===== src/rtl/uart_core.sv =====
// UART transmitter/receiver sharing one oversampling baud tick generator.
// Optional even-parity bit in both directions when UART_PARITY_EN is defined.
//
// state    | meaning (same encoding for the TX and RX FSMs)
// S_IDLE   | line idle; TX ready for a word, RX waiting for a falling edge
// S_START  | start bit (RX: waiting for mid-bit confirmation)
// S_DATA   | data bits, LSB first
// S_PARITY | even-parity bit (UART_PARITY_EN builds only)
// S_STOP   | stop bit(s); frame completes at the end of this state
module uart_core #(
  parameter int NB_DATA    = 8,
  parameter int STOP_BITS  = 1,
  parameter int OVERSAMPLE = 16,
  parameter int DIV_W      = 16
) (
  input  logic               i_clock,
  input  logic               i_reset,
  input  logic [DIV_W-1:0]   i_baud_div,
  input  logic               i_rx,
  input  logic [NB_DATA-1:0] i_tx_data,
  input  logic               i_tx_valid,
  output logic               o_tx_ready,
  output logic               o_tx,
  output logic               o_tx_done_tick,
  output logic [NB_DATA-1:0] o_rx_data,
  output logic               o_rx_done_tick,
  output logic               o_frame_err,
  output logic               o_parity_err
);

  localparam int TCW = $clog2(2 * OVERSAMPLE);
  localparam logic [TCW-1:0] OS_M1   = TCW'(OVERSAMPLE - 1);
  localparam logic [TCW-1:0] HALF_M1 = TCW'(OVERSAMPLE / 2 - 1);
  localparam logic [TCW-1:0] STOP_M1 = TCW'(STOP_BITS * OVERSAMPLE - 1);
  localparam logic [3:0]     LAST_BIT = 4'(NB_DATA - 1);

  typedef enum logic [2:0] {S_IDLE, S_START, S_DATA, S_PARITY, S_STOP} state_t;

  // Divisor is captured at each wrap so a change never truncates a tick period.
  logic [DIV_W-1:0] cnt_q, cnt_d, div_q, div_d;
  logic             tick;

  always_comb begin
    tick  = (cnt_q == div_q);
    cnt_d = tick ? '0 : cnt_q + DIV_W'(1);
    div_d = tick ? i_baud_div : div_q;
  end

  always_ff @(posedge i_clock) begin
    if (i_reset) begin
      cnt_q <= '0;
      div_q <= i_baud_div;
    end else begin
      cnt_q <= cnt_d;
      div_q <= div_d;
    end
  end

  state_t               tx_state_q, tx_state_d;
  logic [NB_DATA-1:0]   tx_sh_q, tx_sh_d;
  logic [TCW-1:0]       tx_tcnt_q, tx_tcnt_d;
  logic [3:0]           tx_bit_q, tx_bit_d;
  logic                 tx_q, tx_d, tx_ready_q, tx_ready_d, tx_done_q, tx_done_d;
`ifdef UART_PARITY_EN
  logic                 tx_par_q, tx_par_d;
`endif

  always_comb begin
    tx_state_d = tx_state_q;
    tx_sh_d    = tx_sh_q;
    tx_tcnt_d  = tx_tcnt_q;
    tx_bit_d   = tx_bit_q;
    tx_d       = tx_q;
    tx_done_d  = 1'b0;
`ifdef UART_PARITY_EN
    tx_par_d   = tx_par_q;
`endif
    case (tx_state_q)
      S_IDLE: begin
        tx_d = 1'b1;
        if (i_tx_valid) begin
          tx_sh_d    = i_tx_data;
`ifdef UART_PARITY_EN
          tx_par_d   = ^i_tx_data;
`endif
          tx_tcnt_d  = OS_M1;
          tx_state_d = S_START;
          tx_d       = 1'b0;
        end
      end
      S_START: if (tick) begin
        if (tx_tcnt_q == '0) begin
          tx_state_d = S_DATA;
          tx_tcnt_d  = OS_M1;
          tx_bit_d   = '0;
          tx_d       = tx_sh_q[0];
        end else begin
          tx_tcnt_d = tx_tcnt_q - TCW'(1);
        end
      end
      S_DATA: if (tick) begin
        if (tx_tcnt_q == '0) begin
          tx_tcnt_d = OS_M1;
          if (tx_bit_q == LAST_BIT) begin
`ifdef UART_PARITY_EN
            tx_state_d = S_PARITY;
            tx_d       = tx_par_q;
`else
            tx_state_d = S_STOP;
            tx_tcnt_d  = STOP_M1;
            tx_d       = 1'b1;
`endif
          end else begin
            tx_bit_d = tx_bit_q + 4'd1;
            tx_sh_d  = tx_sh_q >> 1;
            tx_d     = tx_sh_q[1];
          end
        end else begin
          tx_tcnt_d = tx_tcnt_q - TCW'(1);
        end
      end
      S_PARITY: begin
`ifdef UART_PARITY_EN
        if (tick) begin
          if (tx_tcnt_q == '0) begin
            tx_state_d = S_STOP;
            tx_tcnt_d  = STOP_M1;
            tx_d       = 1'b1;
          end else begin
            tx_tcnt_d = tx_tcnt_q - TCW'(1);
          end
        end
`else
        tx_state_d = S_IDLE;
`endif
      end
      S_STOP: if (tick) begin
        if (tx_tcnt_q == '0) begin
          tx_state_d = S_IDLE;
          tx_done_d  = 1'b1;
          tx_d       = 1'b1;
        end else begin
          tx_tcnt_d = tx_tcnt_q - TCW'(1);
        end
      end
      default: tx_state_d = S_IDLE;
    endcase
    tx_ready_d = (tx_state_d == S_IDLE);
  end

  always_ff @(posedge i_clock) begin
    if (i_reset) begin
      tx_state_q <= S_IDLE;
      tx_sh_q    <= '0;
      tx_tcnt_q  <= '0;
      tx_bit_q   <= '0;
      tx_q       <= 1'b1;
      tx_ready_q <= 1'b1;
      tx_done_q  <= 1'b0;
`ifdef UART_PARITY_EN
      tx_par_q   <= 1'b0;
`endif
    end else begin
      tx_state_q <= tx_state_d;
      tx_sh_q    <= tx_sh_d;
      tx_tcnt_q  <= tx_tcnt_d;
      tx_bit_q   <= tx_bit_d;
      tx_q       <= tx_d;
      tx_ready_q <= tx_ready_d;
      tx_done_q  <= tx_done_d;
`ifdef UART_PARITY_EN
      tx_par_q   <= tx_par_d;
`endif
    end
  end

  assign o_tx           = tx_q;
  assign o_tx_ready     = tx_ready_q;
  assign o_tx_done_tick = tx_done_q;

  logic                 rx_s1_q, rx_s2_q;
  state_t               rx_state_q, rx_state_d;
  logic [NB_DATA-1:0]   rx_sh_q, rx_sh_d, rx_data_q, rx_data_d;
  logic [TCW-1:0]       rx_tcnt_q, rx_tcnt_d;
  logic [3:0]           rx_bit_q, rx_bit_d;
  logic                 rx_done_q, rx_done_d, ferr_q, ferr_d;
`ifdef UART_PARITY_EN
  logic                 rx_par_q, rx_par_d, perr_q, perr_d;
`endif

  always_comb begin
    rx_state_d = rx_state_q;
    rx_sh_d    = rx_sh_q;
    rx_data_d  = rx_data_q;
    rx_tcnt_d  = rx_tcnt_q;
    rx_bit_d   = rx_bit_q;
    rx_done_d  = 1'b0;
    ferr_d     = ferr_q;
`ifdef UART_PARITY_EN
    rx_par_d   = rx_par_q;
    perr_d     = perr_q;
`endif
    case (rx_state_q)
      S_IDLE: if (!rx_s2_q) begin
        rx_state_d = S_START;
        rx_tcnt_d  = HALF_M1;
      end
      S_START: if (tick) begin
        if (rx_tcnt_q == '0) begin
          // A start bit that is high again at mid-bit was only a glitch.
          rx_state_d = rx_s2_q ? S_IDLE : S_DATA;
          rx_tcnt_d  = OS_M1;
          rx_bit_d   = '0;
        end else begin
          rx_tcnt_d = rx_tcnt_q - TCW'(1);
        end
      end
      S_DATA: if (tick) begin
        if (rx_tcnt_q == '0) begin
          rx_tcnt_d = OS_M1;
          rx_sh_d   = {rx_s2_q, rx_sh_q[NB_DATA-1:1]};
          if (rx_bit_q == LAST_BIT) begin
`ifdef UART_PARITY_EN
            rx_state_d = S_PARITY;
`else
            rx_state_d = S_STOP;
`endif
          end else begin
            rx_bit_d = rx_bit_q + 4'd1;
          end
        end else begin
          rx_tcnt_d = rx_tcnt_q - TCW'(1);
        end
      end
      S_PARITY: begin
`ifdef UART_PARITY_EN
        if (tick) begin
          if (rx_tcnt_q == '0) begin
            rx_par_d   = rx_s2_q;
            rx_state_d = S_STOP;
            rx_tcnt_d  = OS_M1;
          end else begin
            rx_tcnt_d = rx_tcnt_q - TCW'(1);
          end
        end
`else
        rx_state_d = S_IDLE;
`endif
      end
      S_STOP: if (tick) begin
        if (rx_tcnt_q == '0) begin
          rx_state_d = S_IDLE;
          rx_done_d  = 1'b1;
          rx_data_d  = rx_sh_q;
          ferr_d     = !rx_s2_q;
`ifdef UART_PARITY_EN
          perr_d     = rx_par_q ^ (^rx_sh_q);
`endif
        end else begin
          rx_tcnt_d = rx_tcnt_q - TCW'(1);
        end
      end
      default: rx_state_d = S_IDLE;
    endcase
  end

  always_ff @(posedge i_clock) begin
    if (i_reset) begin
      rx_s1_q    <= 1'b1;
      rx_s2_q    <= 1'b1;
      rx_state_q <= S_IDLE;
      rx_sh_q    <= '0;
      rx_data_q  <= '0;
      rx_tcnt_q  <= '0;
      rx_bit_q   <= '0;
      rx_done_q  <= 1'b0;
      ferr_q     <= 1'b0;
`ifdef UART_PARITY_EN
      rx_par_q   <= 1'b0;
      perr_q     <= 1'b0;
`endif
    end else begin
      rx_s1_q    <= i_rx;
      rx_s2_q    <= rx_s1_q;
      rx_state_q <= rx_state_d;
      rx_sh_q    <= rx_sh_d;
      rx_data_q  <= rx_data_d;
      rx_tcnt_q  <= rx_tcnt_d;
      rx_bit_q   <= rx_bit_d;
      rx_done_q  <= rx_done_d;
      ferr_q     <= ferr_d;
`ifdef UART_PARITY_EN
      rx_par_q   <= rx_par_d;
      perr_q     <= perr_d;
`endif
    end
  end

  assign o_rx_data      = rx_data_q;
  assign o_rx_done_tick = rx_done_q;
  assign o_frame_err    = ferr_q;
`ifdef UART_PARITY_EN
  assign o_parity_err   = perr_q;
`else
  assign o_parity_err   = 1'b0;
`endif

endmodule


===== config.mk =====
export PLATFORM = ihp-sg13g2
export DESIGN_NAME = uart_core
export DESIGN_NICKNAME = d
export VERILOG_FILES = /design/src/rtl/uart_core.sv
export SDC_FILE = /design/constraint.sdc
export NUM_CORES = 1
export LEC_CHECK = 0
export ABC_AREA = 1
export BUFFER_PORTS_ARGS = -buffer_cell sg13g2_buf_2
export CAP_MARGIN = 10
export CELL_PAD_IN_SITES_DETAIL_PLACEMENT = 2
export CELL_PAD_IN_SITES_GLOBAL_PLACEMENT = 2
export CORE_MARGIN = 24
export CORE_UTILIZATION = 42
export DETAILED_ROUTE_END_ITERATION = 10
export PLACE_DENSITY_LB_ADDON = 0.1
export SYNTH_ARGS = -nofsm -noshare
export SYNTH_HDL_FRONTEND = slang
export SYNTH_SLANG_ARGS = --single-unit

===== constraint.sdc =====
create_clock -name i_clock -period 2.9 [get_ports i_clock]
set_clock_uncertainty 0.05 [all_clocks]
set_input_delay 0.58 -clock i_clock [delete_from_list [all_inputs] [get_ports i_clock]]
set_output_delay 0.58 -clock i_clock [all_outputs]
set_load 0.05 [all_outputs]

### Word level (Yosys, flattened, before mapping)

Cells that the tools add are included.

| cells by class | value |
|---|---|
| add/sub/neg operators | 5 |
| muxes and demuxes | 61 |
| eq/ne operators | 30 |
| bitwise logic cells | 3 |
| reductions and logical operators | 27 |

Operator list:

| cell | count |
|---|---|
| 2-to-1 mux 5 bit | 10 |
| 2-to-1 mux 3 bit | 16 |
| 2-to-1 mux 4 bit | 10 |
| inequality test 2 bit, second input constant | 19 |
| 2-to-1 mux 16 bit | 2 |
| 2-to-1 mux 8 bit | 4 |
| case mux 5 bit (3 select lines) | 2 |
| case mux 3 bit (4 select lines) | 2 |
| adder 16 x 1 -> 16 bit, second input constant | 1 |
| equality test 16 bit | 1 |
| case mux 4 bit (2 select lines) | 2 |
| case mux 8 bit (2 select lines) | 1 |
| AND reduction 5 bit | 3 |
| AND reduction 6 bit | 2 |
| zero test 5 bit | 2 |
| 2-to-1 mux 1 bit | 10 |
| subtractor 5 x 1 -> 5 bit, second input constant | 2 |
| zero test 3 bit | 3 |
| adder 4 x 1 -> 4 bit, second input constant | 2 |
| equality test 4 x 3 -> 1 bit, second input constant | 2 |
| AND reduction 8 bit | 1 |
| nonzero test 2 bit | 4 |
| AND reduction 7 bit | 1 |
| equality test 3 x 1 -> 1 bit, second input constant | 2 |
| other kinds (12) | 22 |

| word-level totals | value |
|---|---|
| bits in registers | 87 |
| bits of input ports | 28 |
| word-level logic and storage cells | 144 |
| output and inout bits | 14 |

### Logic depth before layout (Yosys ltp)

Gate-level depths: netlist of the first run.

| logic depth | value |
|---|---|
| depth in word-level cells | 6 |
| gate-level depth with buffers | 13 |

### Worst setup path before layout of the first run

Ideal clock, no wire load.

| timing path | value |
|---|---|
| path kind | reg2reg |
| start | reg cnt_q[6] |
| end | reg div_q[12] |
| stages on the path, launching flop included | 10 |
| required time | 2.732 ns |
| clock period less this slack | 1.384 ns |
| arrival time | 1.216 ns |
| path slack | 1.516 ns |
| cell sequence | dfrbpq_1 xor2_1 nor4_1 nand2_1 nor2b_1 buf_4 nor2_1 buf_2 buf_1 mux2_1 |

| on the way | value |
|---|---|
| longest elaborated chain between the ends | 2 |

RTL lines:

| item | line | text |
|---|---|---|
| start: declaration | 40 | `logic [DIV_W-1:0] cnt_q, cnt_d, div_q, div_d;` |
| start signal: assignment | 54 | `cnt_q <= cnt_d;` |
| equality test 16 bit | 44 | `tick = (cnt_q == div_q);` |
| nonzero test 2 bit (no line) | -- |  |
| end signal: assignment | 52 | `div_q <= i_baud_div;` |
| end signal: assignment | 55 | `div_q <= div_d;` |
| end: declaration | 40 |  |

Every way passes these cells.
A chain may end at the register's enable or synchronous reset.

### Worst setup path after layout of the first run

| timing path | value |
|---|---|
| start | reg cnt_q[4] |
| end | reg tx_sh_q[7] |

| on the way | value |
|---|---|
| longest elaborated chain between the ends | 3 |

RTL lines:

| item | line | text |
|---|---|---|
| equality test 16 bit | 44 |  |
| inequality test 2 bit (no line) | -- |  |
| AND reduction 5 bit (no line) | -- |  |
| end signal: assignment | 165 | `tx_sh_q <= tx_sh_d;` |
| end: declaration | 60 | `logic [NB_DATA-1:0] tx_sh_q, tx_sh_d;` |

Every way passes these cells.

==> results.ini, run 1 <==
[critical_path]
path_cells = xnor2_1, nand4_1, nor2_1, nor2b_1, nand2_2, nand2_1, nand2_2, inv_1, buf_1, nor2_1, nor3_1
reg2reg_to = tx_sh_q[7]
crit_path_end_kind = register
r2r_setup_slack_ns = 0.93
critPathArrivalTime_ns = 2.13
r2r-start = cnt_q[4]
cp_max_fo = 7
cp-start-kind = register
cp.required_ns = 3.05
reg2reg_depth = 11
critical_path_buf_inv_count = 2
criticalPathCategory = register to register
cp_top_family = simple AND/OR/NAND/NOR gates
cp_slowest_cell = nor2b_1
max_stage_delay_ns = 0.35

[synthesis]
syn_area_per_cell_um2 = 16.2
synth_area_um2 = 7650
yosysSeqAreaShare_pct = 55.7
synth_top_flop_cell = dfrbpq_1
yosysWarnings = 1
synth.distinct_cells = 32
ys_ff_latch = 87
synthCells = 471

[floorplan]
num_rows = 35
dieHeight_um = 183
die-area_um2 = 33500
pin_count = 42
taps = 0
core_area_um2 = 17800
initial_core_util_pct = 42.9
fp.dieW_um = 183

[finish]
design_area_um2 = 9050
instances_no_fill = 623
layout_common_cells = dfrbpq_1 (87), tiehi (87), inv_1 (70)
nNetsFinal = 644
diodes = 0
n_fill_cell = 1182
syn_to_final_growth_pct = 18.3
drive_gt1_share_pct = 10.3

[clock_network]
cts_setup_buffers = 0
clk_latency_ns = 0.34
cts_hold_buf = 0
clock-sinks = 87
cts_resized = 0
path_clk_slew_ns = 0.04
cts_made_buffers = 17
root_buffer = buf_4
ctsLongestPathBuffers = 2
cts_htree_levels = 4
cts_tree = built

[pwr]
p_leak_nw = 567
vdd_drop_max_mv = 4.79
power.density_nw_per_um2 = 329

[worst_hold_path]
hp-class = register to register
min_to = tx_bit_q[3]
holdPathStages = 2
hold_start = tx_bit_q[3]

[outcome]
violations = max-fanout violations
status = finished, violations left

[timing]
drv_fanout = 1
worst_pin_slew_ns = 0.384
timing.fmax_ghz = 0.507
final.setup.tns_ns = 0
slew_headroom_pct = 84.7
rsz0062_at_grt = no
drv_slew = 0
hold_viol = 0
layout_min_cycle_time_ns = 1.97
setup_violations = 0
hold_ws_ns = 0.231
finalCritPeriodShare_pct = 68.1

[route]
drt-pass1-iter-count = 4
avgViaCountPerCell = 5.31
dr_total_vias = 3310
postRouteAntennaNets = 0
routedWlPerCell_um = 22.8
drt_iter0_drc = 114
drc = 0
drt_wl_total_um = 14200

[placement]
portBuffers = 40
gp_congestion = 0.496
place_area_um2 = 8610
place_inst = 597
dp_hpwl_um = 11400

[global_route]
gr-usage-all-layers_pct = 6.07
grt_pass1_vias = 3764
grt_start_max_net_pins = 17
grt_overflow = 0
antenna_found_initial = 0
grt_pass1_wl_um = 23400

[flow_run]
maxCapViolCount = 0

## cell usage after synthesis, types with 3 or more instances
cell | number | area [um2]
a21oi_1 | 55 | 499
a22oi_1 | 3 | 32.5
buf_1 | 13 | 94.3
buf_2 | 3 | 27.2
dfrbpq_1 | 87 | 4260
inv_1 | 61 | 332
mux2_1 | 14 | 254
nand2_1 | 40 | 290
nand2_2 | 3 | 32.7
nand2b_1 | 7 | 63.5
nand3_1 | 16 | 145
nand4_1 | 6 | 65.3
nor2_1 | 47 | 341
nor2b_1 | 14 | 127
nor3_1 | 24 | 218
nor3_2 | 3 | 49.0
nor4_1 | 3 | 32.7
o21ai_1 | 41 | 372
xnor2_1 | 7 | 102
xor2_1 | 9 | 131
## per-stage QoR
stage	total power, mW	util (%)	worst slack (ns)
6_report	2.98	50.7	0.926
5_1_grt	3.12	50.7	0.733
4_1_cts	3.01	50.7	0.897
3_5_place_dp	2.25	48.3	0.921
3_3_place_gp	2.23	48.3	1.06
2_1_floorplan	2.14	-	1.52
## worst min-delay path, cell delays in order (launching register included)
cell and delay (ns):
dfrbpq_1 0.17, inv_1 0.04, nor2_1 0.04
## layer usage
| metal | part of all wire, % | routed length [um] | up-vias | global-route usage [%] |
|---|---|---|---|---|
| Metal4 | 0.65 | 93 | 0 | 0 |
| Metal5 | 0 | 0 | - | 0 |
| Metal3 | 41 | 5870 | 18 | 9.01 |
| Metal2 | 58 | 8270 | 1459 | 16.1 |
| Metal1 | - | - | 1833 | - |
## power by group
group	internal [mW]	switching [mW]	total (mW)
combinational	0.159	0.277	0.435
sequential	1.75	0.0521	1.80
clock	0.425	0.317	0.743
total	2.33	0.645	2.98
## worst max-delay path by stage
stage	from	end	slack (ns)	cells after the start
global route	cnt_q[4]	tx_sh_q[7]	0.73	11
CTS	cnt_q[5]	tx_sh_q[7]	0.90	11
detailed placement	cnt_q[6]	tx_sh_q[7]	0.92	11
global placement	cnt_q[7]	o_rx_data[6]	1.06	9
floorplan	cnt_q[6]	div_q[12]	1.52	9
finish	cnt_q[4]	tx_sh_q[7]	0.93	11
## area by class of cell
| cell class | instances | area [um2] | share of cell area (%) |
|---|---|---|---|
| Sequential cell | 87 | 4260 | 47.1 |
| Clock buffer | 17 | 392 | 4.33 |
| Clock inverter | 9 | 49.0 | 0.541 |
| Timing Repair Buffer | 58 | 494 | 5.45 |
| Multi-Input combinational cell | 303 | 2880 | 31.9 |
| Inverter | 61 | 332 | 3.67 |
| Tie cell | 88 | 639 | 7.06 |
## sequential cells by signal, indices dropped and copies added, names as in the netlist
name,flops
o_rx_done_tick,1
rx_sh_q,8
tx_sh_q,8
cnt_q,16
rx_s1_q,1
rx_s2_q,1
rx_bit_q,4
tx_tcnt_q,5
o_frame_err,1
tx_bit_q,4
rx_state_q,3
o_tx,1
div_q,16
o_tx_done_tick,1
o_rx_data,8
rx_tcnt_q,5
tx_state_q,3
o_tx_ready,1
## cells by family after synthesis
family | count (synthesis) | synth area share (%)
AND/OR/NAND/NOR | 170 | 18.8
other | 2 | 0.190
AO/OA/AOI/OAI | 103 | 12.5
multiplexers | 14 | 3.32
buffers and inverters | 79 | 6.42
flip-flops | 87 | 55.7
XOR/XNOR | 16 | 3.03
No activity file was read; power rests on OpenSTA's default activity.
==> inputs of run 2 (changes only) <==
--- a/config.mk
+++ b/config.mk
@@ -11,7 +11,7 @@
 export CELL_PAD_IN_SITES_DETAIL_PLACEMENT = 2
 export CELL_PAD_IN_SITES_GLOBAL_PLACEMENT = 2
 export CORE_MARGIN = 24
-export CORE_UTILIZATION = 42
+export CORE_UTILIZATION = 36
 export DETAILED_ROUTE_END_ITERATION = 10
 export PLACE_DENSITY_LB_ADDON = 0.1
 export SYNTH_ARGS = -nofsm -noshare
==> constraint.sdc (replaced) <==
create_clock -name i_clock -period 1.7 [get_ports i_clock]
set_clock_uncertainty 0.05 [all_clocks]
set_input_delay 0.34 -clock i_clock [delete_from_list [all_inputs] [get_ports i_clock]]
set_output_delay 0.34 -clock i_clock [all_outputs]
set_load 0.05 [all_outputs]
==> run 2 against run 1 <==
Net effect: highest routed layer unchanged; the run still ends with max-fanout violations unresolved; maximum frequency up 28%; die area increased by 12%; largest cell class unchanged; total power is 100% higher; critical endpoint is now o_tx_ready; non-clock buffer count grew 22; largest power group unchanged.
==> results.ini, run 2 (same netlist as run 1, synthesis figures left out) <==
[finish]
nNetsFinal = 666  ; was 644
layout_common_cells = dfrbpq_1 (87), tiehi (87), inv_1 (69)  ; was dfrbpq_1 (87), tiehi (87), inv_1 (70)
n_fill_cell = 1347  ; was 1182
syn_to_final_growth_pct = 26.1  ; was 18.3%
drive_gt1_share_pct = 12.4  ; was 10.3%
reg_top3 = cnt_q (16), div_q (16)  ; unchanged
diodes = 0  ; unchanged

[global_route]
antenna_found_initial = 0  ; unchanged
grt_overflow = 0  ; unchanged
grt_start_max_net_pins = 17  ; unchanged
gr-usage-all-layers_pct = 5.53  ; was 6.07%
grt_pass1_vias = 3767  ; was 3764
grt_pass1_wl_um = 23700  ; was 23400 um

[critical_path]
cp_max_fo = 7  ; unchanged
path_cells = xor2_1, nor4_1, nand2_1, nor2b_1, buf_4, nand2_2, buf_2, o21ai_1, a21oi_2, nor3_2  ; was xnor2_1, nand4_1, nor2_1, nor2b_1, nand2_2, nand2_1, nand2_2, inv_1, buf_1, nor2_1, nor3_1
crit_path_end_kind = register  ; unchanged
cp_top_family = simple AND/OR/NAND/NOR gates  ; unchanged
max_stage_delay_ns = 0.23  ; was 0.35 ns
critical_path_buf_inv_count = 2  ; unchanged
reg2reg_depth = 10  ; was 11
cp-start-kind = register  ; unchanged
critical_path_depth = 10  ; was 11
cp.required_ns = 1.81  ; was 3.05 ns
criticalPathCategory = register to register  ; unchanged
cp_slowest_cell = nor4_1  ; was nor2b_1
critPathArrivalTime_ns = 1.66  ; was 2.13 ns

[clock_network]
clock-sinks = 87  ; unchanged
root_buffer = buf_8  ; was buf_4
cts_made_buffers = 17  ; unchanged
cts_htree_levels = 4  ; unchanged
clk_latency_ns = 0.30  ; was 0.34 ns
ctsLongestPathBuffers = 2  ; unchanged
cts_tree = built  ; unchanged
path_clk_slew_ns = 0.03  ; was 0.04 ns

[outcome]
violations = max-fanout violations  ; unchanged
status = finished, violations left  ; unchanged

[timing]
setup_violations = 0  ; unchanged
slew_headroom_pct = 89.6  ; was 84.7%
timing.fmax_ghz = 0.647  ; was 0.507 GHz
drv_fanout = 1  ; unchanged
final.setup.tns_ns = 0  ; unchanged
layout_min_cycle_time_ns = 1.55  ; was 1.97 ns
hold_viol = 0  ; unchanged
finalCritPeriodShare_pct = 90.9  ; was 68.1%
worst_pin_slew_ns = 0.261  ; was 0.384 ns
hold_ws_ns = 0.152  ; was 0.231 ns
drv_slew = 0  ; unchanged

[route]
wl_metal3_um = 6150  ; was 5870 um
drt_iter0_drc = 129  ; was 114
avgViaCountPerCell = 5.21  ; was 5.31
dr_total_vias = 3362  ; was 3310
drt-metal2-wl_um = 8450  ; was 8270 um
drt_wl_total_um = 14700  ; was 14200 um
drc = 0  ; unchanged
postRouteAntennaNets = 0  ; unchanged
metal4_length_um = 76  ; was 93 um
routedWlPerCell_um = 22.7  ; was 22.8 um
drt-pass1-iter-count = 4  ; unchanged

[floorplan]
dieHeight_um = 194  ; was 183 um
initial_core_util_pct = 37.6  ; was 42.9%
core_area_um2 = 20300  ; was 17800 um2
fp.dieW_um = 194  ; was 183 um
pin_count = 42  ; unchanged
num_rows = 37  ; was 35
die-area_um2 = 37600  ; was 33500 um2
taps = 0  ; unchanged

[worst_hold_path]
hp-class = primary input to register  ; was register to register
holdPathStages = 2  ; unchanged

[pwr]
p_leak_nw = 696  ; was 567 nW
p_total_mw = 5.96  ; was 2.98 mW
power.density_nw_per_um2 = 617  ; was 329 nW/um2
vdd_drop_max_mv = 10.3  ; was 4.79 mV

[placement]
dp_hpwl_um = 11600  ; was 11400 um
gp_congestion = 0.469  ; was 0.496
portBuffers = 40  ; unchanged

[flow_run]
maxCapViolCount = 0  ; unchanged

[run 2: power breakdown]
| part | switching (mW) | internal [mW] | total (mW) |
|---|---|---|---|
| clock network | 0.663 | 1.42 | 2.09 |
| logic | 0.496 | 0.300 | 0.796 |
| registers | 0.0873 | 2.99 | 3.07 |
| total | 1.25 | 4.71 | 5.96 |
[run 2: path summary, 6_finish.rpt]
| check | startpoint | endpoint | slack (ns) |
|---|---|---|---|
| max | cnt_q[15] | o_tx_ready | 0.15 |
| min | i_rx | rx_s1_q | 0.15 |
| max reg2reg | cnt_q[15] | o_tx_ready | 0.15 |
| min reg2reg | tx_tcnt_q[4] | o_tx_done_tick | 0.23 |
[run 2: timing repair]
action,CTS,global route
setup buffers,0,2
endpoints found under the setup margin,0,19
gates resized for setup,0,10
hold buffers,0,0
[run 2: area by class of cell]
type                    count  area, um2  share of cell area (%)
clock buffers              17        749                    7.76
clock inverters             9       49.0                   0.508
inverters                  61        334                    3.46
multi-input cells         303       2930                    30.3
flip-flops and latches     87       4260                    44.2
tie cells                  88        639                    6.62
repair buffers             80        691                    7.16
[run 2: metal layers]
| metal | track usage, % | part of all wire, % |
|---|---|---|
| Metal2 | 14.4 | 58 |
| Metal3 | 8.42 | 42 |
| Metal4 | 0 | 0.52 |
| Metal5 | 0 | 0 |
[run 2: metrics by stage]
stage	worst slack, ns	instance area [um2]	instances	utilization (%)
2_1_floorplan	0.316	8280	557	-
3_3_place_gp	0.0494	8790	617	43.2
3_5_place_dp	0.0270	8790	617	43.2
4_1_cts	0.0154	9590	643	47.2
5_1_grt	-0.0177	9650	645	47.4
6_report	0.154	9650	645	47.4
